--- src/rtl/pipelined_barrel_shifter.sv ---
// Pipelined barrel shifter: one register stage per shift-amount bit, valid/ready at both ends.
// Stage k applies a 2^k step when its shamt bit is set; empty stages collapse under backpressure.
module pipelined_barrel_shifter #(
  parameter int unsigned WIDTH   = 32,
  parameter int unsigned SHAMT_W = 5
) (
  input  logic               clk,
  input  logic               reset,
  input  logic               in_valid,
  output logic               in_ready,
  input  logic [WIDTH-1:0]   in_data,
  input  logic [SHAMT_W-1:0] in_shamt,
  input  logic [2:0]         in_op,
  input  logic               in_fill,
  output logic               out_valid,
  input  logic               out_ready,
  output logic [WIDTH-1:0]   out_data,
  output logic               busy
);

  typedef enum logic [2:0] {
    OpSll   = 3'b000,
    OpSrl   = 3'b001,
    OpSra   = 3'b010,
    OpRor   = 3'b011,
    OpRol   = 3'b100,
    OpSrf   = 3'b101,
    OpPass0 = 3'b110,
    OpPass1 = 3'b111
  } op_e;

  localparam int unsigned Last = SHAMT_W - 1;

  if (SHAMT_W != $clog2(WIDTH) || WIDTH < 8 || (WIDTH & (WIDTH - 1)) != 0) begin : g_bad_params
    $error("pipelined_barrel_shifter: WIDTH must be a power of 2 >= 8 and SHAMT_W = log2(WIDTH)");
  end

  // Stage registers
  logic [SHAMT_W-1:0] valid_q;
  logic [WIDTH-1:0]   data_q  [SHAMT_W];
  logic [SHAMT_W-1:0] shamt_q [SHAMT_W];
  op_e                op_q    [SHAMT_W];
  logic               fill_q  [SHAMT_W];

  // What each stage would capture this cycle
  logic [SHAMT_W-1:0] src_valid;
  logic [WIDTH-1:0]   src_data  [SHAMT_W];
  logic [SHAMT_W-1:0] src_shamt [SHAMT_W];
  op_e                src_op    [SHAMT_W];
  logic               src_fill  [SHAMT_W];
  logic [WIDTH-1:0]   shift_d   [SHAMT_W];
  logic [SHAMT_W-1:0] load;

  // Right shifts share one path: the fill bit already encodes SRL/SRA/SRF.
  function automatic logic [WIDTH-1:0] stage_shift(input logic [WIDTH-1:0] d,
                                                   input op_e              op,
                                                   input logic             fill,
                                                   input logic             en,
                                                   input int unsigned      amt);
    logic [WIDTH-1:0] fill_mask;
    fill_mask   = fill ? ~({WIDTH{1'b1}} >> amt) : '0;
    stage_shift = d;
    if (en) begin
      case (op)
        OpSll:               stage_shift = d << amt;
        OpSrl, OpSra, OpSrf: stage_shift = (d >> amt) | fill_mask;
        OpRor:               stage_shift = (d >> amt) | (d << (WIDTH - amt));
        OpRol:               stage_shift = (d << amt) | (d >> (WIDTH - amt));
        default:             stage_shift = d;
      endcase
    end
  endfunction

  // Ready ripples back from the consumer; an empty stage can always take its predecessor.
  always_comb begin : flow_ctrl
    logic chain;
    load       = '0;
    chain      = ~valid_q[Last] | out_ready;
    load[Last] = chain;
    for (int k = int'(SHAMT_W) - 2; k >= 0; k--) begin
      chain   = ~valid_q[k] | chain;
      load[k] = chain;
    end
  end

  always_comb begin : stage_sources
    src_valid    = '0;
    src_valid[0] = in_valid;
    src_data[0]  = in_data;
    src_shamt[0] = in_shamt;
    src_op[0]    = op_e'(in_op);
    case (op_e'(in_op))
      OpSra:   src_fill[0] = in_data[WIDTH-1];
      OpSrf:   src_fill[0] = in_fill;
      default: src_fill[0] = 1'b0;
    endcase
    for (int k = 1; k < int'(SHAMT_W); k++) begin
      src_valid[k] = valid_q[k-1];
      src_data[k]  = data_q[k-1];
      src_shamt[k] = shamt_q[k-1];
      src_op[k]    = op_q[k-1];
      src_fill[k]  = fill_q[k-1];
    end
  end

  always_comb begin : stage_shifters
    for (int k = 0; k < int'(SHAMT_W); k++) begin
      shift_d[k] = stage_shift(src_data[k], src_op[k], src_fill[k], src_shamt[k][k],
                               32'd1 << k);
    end
  end

  // Payload only moves with a valid beat so bubbles do not toggle the datapath.
  always_ff @(posedge clk or posedge reset) begin
    if (reset) begin
      valid_q <= '0;
      for (int k = 0; k < int'(SHAMT_W); k++) begin
        data_q[k]  <= '0;
        shamt_q[k] <= '0;
        op_q[k]    <= OpSll;
        fill_q[k]  <= 1'b0;
      end
    end else begin
      for (int k = 0; k < int'(SHAMT_W); k++) begin
        if (load[k]) begin
          valid_q[k] <= src_valid[k];
          if (src_valid[k]) begin
            data_q[k]  <= shift_d[k];
            shamt_q[k] <= src_shamt[k];
            op_q[k]    <= src_op[k];
            fill_q[k]  <= src_fill[k];
          end
        end
      end
    end
  end

  assign in_ready  = load[0];
  assign out_valid = valid_q[Last];
  assign out_data  = data_q[Last];
  assign busy      = |valid_q;

endmodule

--- config.mk ---
export PLATFORM = ihp-sg13g2
export DESIGN_NAME = pipelined_barrel_shifter
export DESIGN_NICKNAME = d
export VERILOG_FILES = /design/src/rtl/pipelined_barrel_shifter.sv
export SDC_FILE = /design/constraint.sdc
export NUM_CORES = 1
export LEC_CHECK = 0
export BUFFER_PORTS_ARGS = -buffer_cell sg13g2_buf_2
export CORE_UTILIZATION = 35
export CTS_CLUSTER_DIAMETER = 200
export CTS_CLUSTER_SIZE = 5
export DETAILED_ROUTE_END_ITERATION = 8
export PLACE_DENSITY_LB_ADDON = 0.12
export SYNTH_ARGS = -nofsm -noshare
export SYNTH_HDL_FRONTEND = slang
export SYNTH_SLANG_ARGS = --single-unit
--- constraint.sdc ---
create_clock -name clk -period 8.6 [get_ports clk]
set_input_delay 0.86 -clock clk [delete_from_list [all_inputs] [get_ports clk]]
set_output_delay 0.86 -clock clk [all_outputs]
set_load 0.1 [all_outputs]
--- ihp-sg13g2_excerpts/config.mk ---
# Some lines of ihp-sg13g2/config.mk
# The design's config.mk overrides what is set with ?=.
export DONT_USE_CELLS += \
sg13g2_lgcp_1 \
sg13g2_sighold \
sg13g2_slgcp_1 \
sg13g2_dfrbp_2
export MIN_ROUTING_LAYER    ?= Metal2
export MAX_ROUTING_LAYER    ?= Metal5
--- ihp-sg13g2_excerpts/tech.lef ---
# Some lines of ihp-sg13g2/lef/sg13g2_tech.lef
LAYER Metal2
  TYPE ROUTING ;
  DIRECTION VERTICAL ;
  PITCH 0.48 ;
  WIDTH 0.20 ;
END Metal2
LAYER Metal3
  TYPE ROUTING ;
  DIRECTION HORIZONTAL ;
  PITCH 0.42 ;
  WIDTH 0.20 ;
END Metal3
LAYER Metal4
  TYPE ROUTING ;
  DIRECTION VERTICAL ;
  PITCH 0.48 ;
  WIDTH 0.20 ;
END Metal4
LAYER Metal5
  TYPE ROUTING ;
  DIRECTION HORIZONTAL ;
  PITCH 0.42 ;
  WIDTH 0.20 ;
END Metal5
# Some lines of ihp-sg13g2/lef/sg13g2_stdcell.lef
SITE CoreSite
  CLASS CORE ;
  SIZE 0.48 BY 3.78 ;
END CoreSite
--- ihp-sg13g2_excerpts/setRC.tcl ---
# Some lines of ihp-sg13g2/setRC.tcl
# Resistance in kohm and capacitance in pF, per um of wire. Final timing uses extracted values instead.
set_layer_rc -layer Metal2 -resistance 2.53519E-03 -capacitance 1.69121E-04
set_layer_rc -layer Metal3 -resistance 1.54329E-03 -capacitance 1.82832E-04
set_layer_rc -layer Metal4 -resistance 6.31424E-04 -capacitance 1.66454E-04
set_layer_rc -layer Metal5 -resistance 6.84051E-04 -capacitance 8.57431E-05
set_wire_rc -signal -resistance 2.07259E-03 -capacitance 1.73072E-04
set_wire_rc -clock -resistance 2.48603E-03 -capacitance 1.44812E-04
--- ihp-sg13g2_excerpts/cells.lib ---
/* Parts of the Liberty data used for synthesis and timing (excerpt, values as in the source). It
   holds, for a selection of cell families, the type with the most instances after synthesis of run
   1. Some cells of the worst setup path after synthesis of run 1 are included. Some of that path's
   arcs have their delay table, in full. Everything else is left out. */
/* ihp-sg13g2/lib/sg13g2_stdcell_typ_1p20V_25C.lib */
library (sg13g2_stdcell_typ_1p20V_25C) {
  delay_model : table_lookup;
  capacitive_load_unit (1,pf);
  leakage_power_unit : "1pW";
  time_unit : "1ns";
  voltage_unit : "1V";
  input_threshold_pct_fall : 50;
  input_threshold_pct_rise : 50;
  nom_temperature : 25;
  nom_voltage : 1.2;
  output_threshold_pct_fall : 50;
  output_threshold_pct_rise : 50;
  slew_lower_threshold_pct_fall : 20;
  slew_lower_threshold_pct_rise : 20;
  slew_upper_threshold_pct_fall : 80;
  slew_upper_threshold_pct_rise : 80;
  operating_conditions (sg13g2_stdcell_typ_1p20V_25C) {
    process : 1;
    temperature : 25;
    voltage : 1.2;
  }
  lu_table_template (TIMING_DELAY_7x7ds1) {
    variable_1 : input_net_transition;
    variable_2 : total_output_net_capacitance;
  }
  cell (sg13g2_a21oi_1) {
    area : 9.072;
    cell_leakage_power : 114.477;
    pin (Y) {
      direction : "output";
      function : "!((A1*A2)+B1)";
    }
    pin (A1) {
      direction : "input";
      capacitance : 0.00301392;
      rise_capacitance : 0.00298592;
      fall_capacitance : 0.00304192;
    }
    pin (A2) {
      direction : "input";
      capacitance : 0.00304949;
      rise_capacitance : 0.00309582;
      fall_capacitance : 0.00300316;
    }
    pin (B1) {
      direction : "input";
      capacitance : 0.00287829;
      rise_capacitance : 0.0029488;
      fall_capacitance : 0.00280779;
    }
  }
  cell (sg13g2_dfrbpq_1) {
    area : 48.9888;
    cell_leakage_power : 510.516;
    pin (Q) {
      direction : "output";
      function : "IQ";
    }
    pin (CLK) {
      direction : "input";
      capacitance : 0.00276968;
      rise_capacitance : 0.00296935;
      fall_capacitance : 0.00253673;
    }
    pin (D) {
      direction : "input";
      capacitance : 0.00141962;
      rise_capacitance : 0.00140953;
      fall_capacitance : 0.00142972;
    }
    pin (RESET_B) {
      direction : "input";
      capacitance : 0.00508666;
      rise_capacitance : 0.00509659;
      fall_capacitance : 0.00507838;
    }
    ff (IQ,IQN) {
      clear : "RESET_B'";
      clocked_on : "CLK";
      next_state : "D";
    }
  }
  cell (sg13g2_inv_1) {
    area : 5.4432;
    cell_leakage_power : 63.0032;
    pin (Y) {
      direction : "output";
      function : "!(A)";
    }
    pin (A) {
      direction : "input";
      capacitance : 0.00286745;
      rise_capacitance : 0.0029192;
      fall_capacitance : 0.00281571;
    }
  }
  cell (sg13g2_nand3b_1) {
    area : 12.7008;
    pin (Y) {
      direction : "output";
      function : "!(!A_N*B*C)";
      timing () {
        related_pin : "A_N";
        timing_sense : positive_unate;
        timing_type : combinational;
        cell_fall (TIMING_DELAY_7x7ds1) {
          index_1 ("0.0186, 0.0966, 0.174, 0.3294, 0.6408, 1.263, 2.5074");
          index_2 ("0.001, 0.0234, 0.039, 0.0648, 0.108, 0.18, 0.3");
          values ( \
            "0.0761481, 0.214057, 0.307378, 0.461502, 0.71923, 1.14883, 1.86472", \
            "0.107709, 0.245637, 0.339225, 0.493611, 0.751407, 1.18122, 1.89755", \
            "0.127132, 0.265134, 0.35891, 0.513288, 0.772956, 1.2013, 1.91731", \
            "0.155041, 0.292877, 0.386609, 0.541097, 0.799201, 1.22905, 1.94541", \
            "0.192686, 0.330485, 0.424028, 0.578499, 0.836764, 1.26663, 1.98261", \
            "0.239366, 0.381156, 0.473999, 0.627672, 0.88559, 1.31557, 2.03175", \
            "0.293573, 0.447047, 0.540555, 0.693723, 0.950757, 1.38022, 2.09688" \
          );
        }
      }
    }
    pin (A_N) {
      direction : "input";
      capacitance : 0.00222256;
      rise_capacitance : 0.00225252;
      fall_capacitance : 0.00219259;
    }
    pin (B) {
      direction : "input";
      capacitance : 0.00297309;
      rise_capacitance : 0.00307879;
      fall_capacitance : 0.00286738;
    }
    pin (C) {
      direction : "input";
      capacitance : 0.00298984;
      rise_capacitance : 0.00311115;
      fall_capacitance : 0.00286853;
    }
  }
  cell (sg13g2_o21ai_1) {
    area : 9.072;
    cell_leakage_power : 126.64;
    pin (Y) {
      direction : "output";
      function : "!((A1+A2)*B1)";
    }
    pin (A1) {
      direction : "input";
      capacitance : 0.00337155;
      rise_capacitance : 0.00346418;
      fall_capacitance : 0.00327892;
    }
    pin (A2) {
      direction : "input";
      capacitance : 0.0033406;
      rise_capacitance : 0.00352754;
      fall_capacitance : 0.00315366;
    }
    pin (B1) {
      direction : "input";
      capacitance : 0.00320963;
      rise_capacitance : 0.00329962;
      fall_capacitance : 0.00311964;
    }
  }
  cell (sg13g2_or2_2) {
    area : 10.8864;
    pin (X) {
      direction : "output";
      function : "(A+B)";
      timing () {
        related_pin : "B";
        timing_sense : positive_unate;
        timing_type : combinational;
        cell_fall (TIMING_DELAY_7x7ds1) {
          index_1 ("0.0186, 0.0966, 0.174, 0.3294, 0.6408, 1.263, 2.5074");
          index_2 ("0.001, 0.0468, 0.078, 0.1296, 0.216, 0.36, 0.6");
          values ( \
            "0.114227, 0.192783, 0.230313, 0.28951, 0.386192, 0.54599, 0.811806", \
            "0.148559, 0.22736, 0.2652, 0.324328, 0.421035, 0.580968, 0.846809", \
            "0.176515, 0.256731, 0.294816, 0.354135, 0.450781, 0.610824, 0.877017", \
            "0.219867, 0.303475, 0.341551, 0.401037, 0.49833, 0.658425, 0.924494", \
            "0.281916, 0.373075, 0.412187, 0.471538, 0.568074, 0.727133, 0.992667", \
            "0.362226, 0.467193, 0.507956, 0.569765, 0.664745, 0.82299, 1.08894", \
            "0.469712, 0.595083, 0.641605, 0.70499, 0.803048, 0.961606, 1.22599" \
          );
        }
      }
    }
    pin (A) {
      direction : "input";
      capacitance : 0.00245609;
      rise_capacitance : 0.00244437;
      fall_capacitance : 0.00246782;
    }
    pin (B) {
      direction : "input";
      capacitance : 0.00228363;
      rise_capacitance : 0.00233603;
      fall_capacitance : 0.00223122;
    }
  }
}
Cells and area after synthesis of run 1, for the excerpt's cell types.
Instances and area: dfrbpq_1 (number 191, area 9356.9 µm²); o21ai_1 (number 176, area 1596.7 µm²); inv_1 (number 171, area 930.8 µm²); a21oi_1 (number 165, area 1496.9 µm²); nand3b_1 (number 21, area 266.7 µm²); or2_2 (number 1, area 10.9 µm²); other types (24) (number 671, area 7144.7 µm²); all cells (number 1396, area 20803.5 µm²).

Cell delays on the worst setup path before layout of run 1. No wires, ideal clock.

Path type: in2out. Input arrival: 0.8600 ns.

Arcs: nand3b_1 (pins A_N to Y, transitions fall to fall, slew at the input 0.0000 ns, load capacitance 0.0054 pF, cell delay 0.0956 ns); or2_2 (pins B to X, transitions fall to fall, slew at the input 0.1271 ns, load capacitance 0.1029 pF, cell delay 0.3055 ns).

Arrival time: 1.2611 ns. Data required time: 7.7400 ns. Setup slack: 6.4789 ns.

==> flow_summary.ini, run 1 <==
[global_routing]
grt_max_degree = 17
grt_usage_pct = 7.51
overflow = 0
antenna_found_initial = 0
grt_pass1_vias = 10500
grt_first_pass_wirelength_microns = 68900

[yosys]
synth_warnings = 1
netlist_area_sq_um = 20800
syn_nets = 1441
synth_comb_area_leader = compound AO/OA/AOI/OAI gates
avgSynthCellArea_sq_um = 14.9
synth-simple-area-share_pct = 14.0
synth_cell_types = 30
synth_compound_area_share_pct = 24.8
synth_seq_cells = 191
synthMuxAreaShare_pct = 1.83
yosysSeqAreaShare_pct = 45.0
synth_cells = 1396
synth_xor_area_share_pct = 0

[pwr]
total_power_mw = 3.83
max-vdd-ir-drop_mv = 1.99
power_leakage_nw = 2370
power.density_nw_per_um2 = 171

[cts]
clk_pin_slew_worst_paths_ns = 0.03
clock-sinks = 191
root_buffer = buf_8
clockBufferDepth = 3
cts_tree = done
post_cts.repair.setup_buffers = 0
post_cts_resized = 0
cts_buffers = 49
hold_buffers = 0
clkLatencyLatePin_ns = 0.38
h-tree-depth = 5

[sta]
maxSlewHeadroom_pct = 82.6
whs_ns = 0.280
finalHoldViolations = 0
worst_slack_ns = 6.27
finalMaxSlewViolations = 0
worst_pin_slew_ns = 0.436
drv_fanout = 1
min_period_over_period_pct = 27.1
rsz0062_at_grt = false
fin_crit_ns = 2.33
setup_viol = 0
clock_skew_ns = 0.00846
tns_ns = 0
max_freq_mhz = 428

[layout]
nets = 1590
fill_cells = 3872
area_growth_pct = 7.39
fin_util_pct = 38.0
n_antenna_cell = 0
layout_common_cells = dfrbpq_1, buf_1, o21ai_1, inv_1, a21oi_1
layout-drive-gt1-share_pct = 8.61
layout_commonest_cell = dfrbpq_1

[floorplanning]
core_sq_um = 58900
ios = 80
dieArea_sq_um = 77700
start_util_pct = 35.3
tapCellCount = 0
die_h_microns = 279
rows = 64
die_w_microns = 279

[routing]
vias = 10200
remaining_drc_errors = 0
finalWirelength_microns = 44100
drt-pass1-iter-count = 5
wl_metal2_microns = 22200
final_antenna_net_count = 0
viasPerCell = 6.61
dr.first_iter.drc_count = 545
metal3WireLength_microns = 20000
dr_wl_metal4_microns = 1870
drt-wirelength-per-cell_microns = 28.6

[critical_path]
cp.depth = 11
r2r_cells = 10
cpLargestDelayFamily = buffers and inverters
critPathRequiredTime_ns = 8.84
crit_path_end_kind = register
critical_path_buf_inv_count = 7
cp.arrival_ns = 2.58
crit_chain = buf_2, nand2b_2, o21ai_1, buf_1, buf_1, buf_1, buf_1, buf_1, buf_1, a21oi_1, a22oi_1
max_stage_delay_ns = 0.38
crit_type = input port to register
cp_slowest_cell = o21ai_1
crit_fanout = 8
start_kind = input port
cp_common_cell = buf_1

[placed_design]
place.gp.congestion = 0.488
pre_cts_ws_ns = 5.85
hpwl_microns = 35800
numPortBuffers = 79

[status]
outcome = complete, but fails checks
violations = max-fanout violations

[flow_run]
cap_viol_max_count = 0

[worst_hold_path]
holdPathStages = 2
hold_path_class = register to register
[sequential cells by signal (all words and copies together), names as in the netlist]
register  count
data_q      128
fill_q        4
op_q         12
out_data     32
shamt_q      10
valid_q       5
[metal layers]
layer   global-route usage (%)  vias to the layer above  part of all wire (%)
Metal1                       -                     5273                     -
Metal4                   0.111                        6                   4.3
Metal2                    18.3                     4667                    50
Metal5                       0                        -                 0.064
Metal3                    12.2                      264                    45
[cells in the mapped netlist, drive strengths merged]
cell	instances	area, sq um
dfrbpq	191	9360
a21oi	166	1510
mux2	21	381
nand3b	21	267
or3	3	38.1
a221oi	24	348
nand2	52	377
and3	1	12.7
or2	4	38.1
a21o	3	38.1
a22oi	154	1670
nand2b	13	123
nor2	5	43.5
or4	1	14.5
nor3	98	889
inv	171	931
and2	104	943
buf	171	2070
nor4	1	10.9
nand3	9	81.6
nor2b	7	63.5
o21ai	176	1600
[report_power, final]
group          internal (mW)  total (mW)  switching (mW)
clock                  0.552       0.831           0.277
sequential              1.62        1.81           0.185
combinational          0.377        1.19           0.812
total                   2.55        3.83            1.27
[worst register-to-register path, stage delays in order, from the launching register on]
cell	delay, ns
dfrbpq_1	0.23
nand3_1	0.15
o21ai_1	0.37
buf_1	0.24
buf_1	0.16
buf_1	0.14
buf_1	0.14
buf_1	0.17
buf_1	0.18
a21oi_1	0.06
a22oi_1	0.07
[through the flow]
step | std cells | instance area (sq um)
6_report | 1544 | 22300
5_1_grt | 1544 | 22300
4_1_cts | 1544 | 22300
3_5_place_dp | 1494 | 20800
3_3_place_gp | 1494 | 20800
2_1_floorplan | 1396 | 20800
[logic make-up (layout without fill, tap and decap cells)]
| logic type | count (synthesis) | after routing |
|---|---|---|
| compound gates | 523 | 523 |
| buf+inv | 342 | 490 |
| simple gates | 319 | 319 |
| flops | 191 | 191 |
| mux | 21 | 21 |
[worst paths after layout]
| check | to | slack [ns] | from |
|---|---|---|---|
| worst max-delay path | data_q[113] | 6.27 | out_ready |
| worst min-delay path | out_data[9] | 0.28 | out_data[9] |
| worst max register to register | data_q[143] | 6.55 | valid_q[3] |
| worst min register to register | out_data[9] | 0.28 | out_data[9] |
| max in group asynchronous | data_q[138] | 6.57 | reset |
| min in group asynchronous | shamt_q[14] | 0.93 | reset |
[final cells by class]
| cell class | instances | area, sq um | area share [%] |
|---|---|---|---|
| Timing Repair Buffer | 269 | 2100 | 9.38 |
| Inverter | 171 | 931 | 4.16 |
| Sequential cell | 191 | 9360 | 41.9 |
| Clock buffer | 49 | 1500 | 6.73 |
| Multi-Input combinational cell | 863 | 8460 | 37.8 |
| Clock inverter | 1 | 5.44 | 0.0244 |
Note: power is estimated with default switching activity, not from simulation.
==> inputs of run 2 (changes only) <==
clock period = 1.93 ns   (was 8.6 ns; I/O delays follow)
==> run 2 against run 1 <==
Compared with the run above: the flow still finishes with violations (max-fanout violations); first-iteration DRC count increased by 14%; die area unchanged; cell count rose by 2.3%; clock skew hardly changed; wire length is 2.9% higher; sequential power rose to 4.5 times the previous value; non-clock buffer count is 35 higher; cell area grew 1.5%; worst setup slack lost 5.7 ns; power rose to 4.5 times the previous value; largest power group unchanged.
==> flow_summary.ini, run 2 (same netlist as run 1, synthesis figures left out) <==
[critical_path]
start_kind = register
crit_path_end_kind = register
regToRegSetupSlack_ns = 0.53
critPathRequiredTime_ns = 2.17
crit_type = register to register
cp.arrival_ns = 1.64
crit_fanout = 8

[routing]
vias = 10500
finalWirelength_microns = 45400
dr.first_iter.drc_count = 621
drt-pass1-iter-count = 5
final_antenna_net_count = 0
viasPerCell = 6.63
drt-wirelength-per-cell_microns = 28.7
remaining_drc_errors = 0

[worst_hold_path]
hold_path_class = input port to register

[pwr]
power_leakage_nw = 2360
total_power_mw = 17.1
power.density_nw_per_um2 = 755
max-vdd-ir-drop_mv = 9.93

[cts]
h-tree-depth = 5
clock-sinks = 191
cts_tree = done
post_cts_resized = 0
clockBufferDepth = 3
clk_pin_slew_worst_paths_ns = 0.03
clkLatencyLatePin_ns = 0.37
root_buffer = buf_8
cts_buffers = 49

[floorplanning]
tapCellCount = 0
core_sq_um = 58900
rows = 64
start_util_pct = 35.3
die_w_microns = 279
ios = 80
dieArea_sq_um = 77700
die_h_microns = 279

[layout]
nets = 1625
layout-drive-gt1-share_pct = 9.37
layout_commonest_cell = buf_1
area_growth_pct = 9.05
largest_reg_flops = 128
largest-register = data_q
layout_common_cells = buf_1, dfrbpq_1, o21ai_1, inv_1, a21oi_1
n_antenna_cell = 0

[sta]
rsz0062_at_grt = false
finalMaxSlewViolations = 0
fin_crit_ns = 1.40
maxSlewHeadroom_pct = 82.0
worst_pin_slew_ns = 0.450
min_period_over_period_pct = 72.5
tns_ns = 0
max_freq_mhz = 715
clock_skew_ns = 0.00841
finalHoldViolations = 0
drv_fanout = 1
setup_viol = 0
whs_ns = 0.0431

[global_routing]
grt_usage_pct = 7.66
antenna_found_initial = 0
grt_max_degree = 17
grt_first_pass_wirelength_microns = 69900
overflow = 0
grt_pass1_vias = 10700

[flow_run]
cap_viol_max_count = 0

[status]
violations = max-fanout violations
outcome = complete, but fails checks

[placed_design]
place.gp.congestion = 0.511
numPortBuffers = 79
hpwl_microns = 37000
## run 2: cell count changes in the layout (fill, tap and decap cells not counted), sizes merged
cell | previous run | this run
buf | 318 | 348
dlygate4sd3 | 0 | 5
## run 2: path summary, 6_finish.rpt
kind                           endpoint  cells past startpoint          from
max                         data_q[113]                      8      op_q[13]
min                         data_q[128]                      3    in_data[0]
max reg2reg                 data_q[113]                      8      op_q[13]
min reg2reg                out_data[12]                      2  out_data[12]
max in group asynchronous    data_q[55]                      5         reset
min in group asynchronous    valid_q[3]                      3         reset
## run 2: through the flow
stage          std cells  utilization (%)  area (sq um)  setup WS (ns)
3_5_place_dp        1524             35.8         21100          0.542
3_3_place_gp        1524             35.8         21100          0.576
6_report            1579             38.5         22700          0.531
2_1_floorplan       1396                -         20800          0.614
5_1_grt             1579             38.5         22700          0.369
4_1_cts             1578             38.5         22700          0.513
## run 2: power breakdown
| group | switching [mW] | internal (mW) |
|---|---|---|
| logic | 3.64 | 1.72 |
| registers | 0.836 | 7.23 |
| clock network | 1.23 | 2.46 |
| total | 5.71 | 11.4 |
## run 2: final cells by class
class                           count  area [sq um]
Clock buffer                       49          1500
Clock inverter                      1          5.44
Fill cell                        3845         36200
Inverter                          171           936
Multi-Input combinational cell    863          8460
Sequential cell                   191          9360
Timing Repair Buffer              304          2430
## run 2: worst max-delay path, cell delays in order, from the launching register on
cell      delay [ns]
dfrbpq_1        0.21
buf_1           0.14
and2_1          0.15
buf_1           0.17
buf_1           0.17
buf_1           0.18
nor3_1          0.08
o21ai_1         0.10
a22oi_1         0.07
## run 2: per-layer routing
metal   vias to the layer above  routed length (microns)  global-route usage (%)
Metal5                        -                        0                       0
Metal1                     5348                        -                       -
Metal4                        0                     1870                   0.355
Metal3                      245                    20400                    12.4
Metal2                     4879                    23100                    18.5
## run 2: repair_timing
action                                 CTS  global route
hold buffers                             4             1
setup buffers                            0             0
endpoints found under the hold margin    4             1
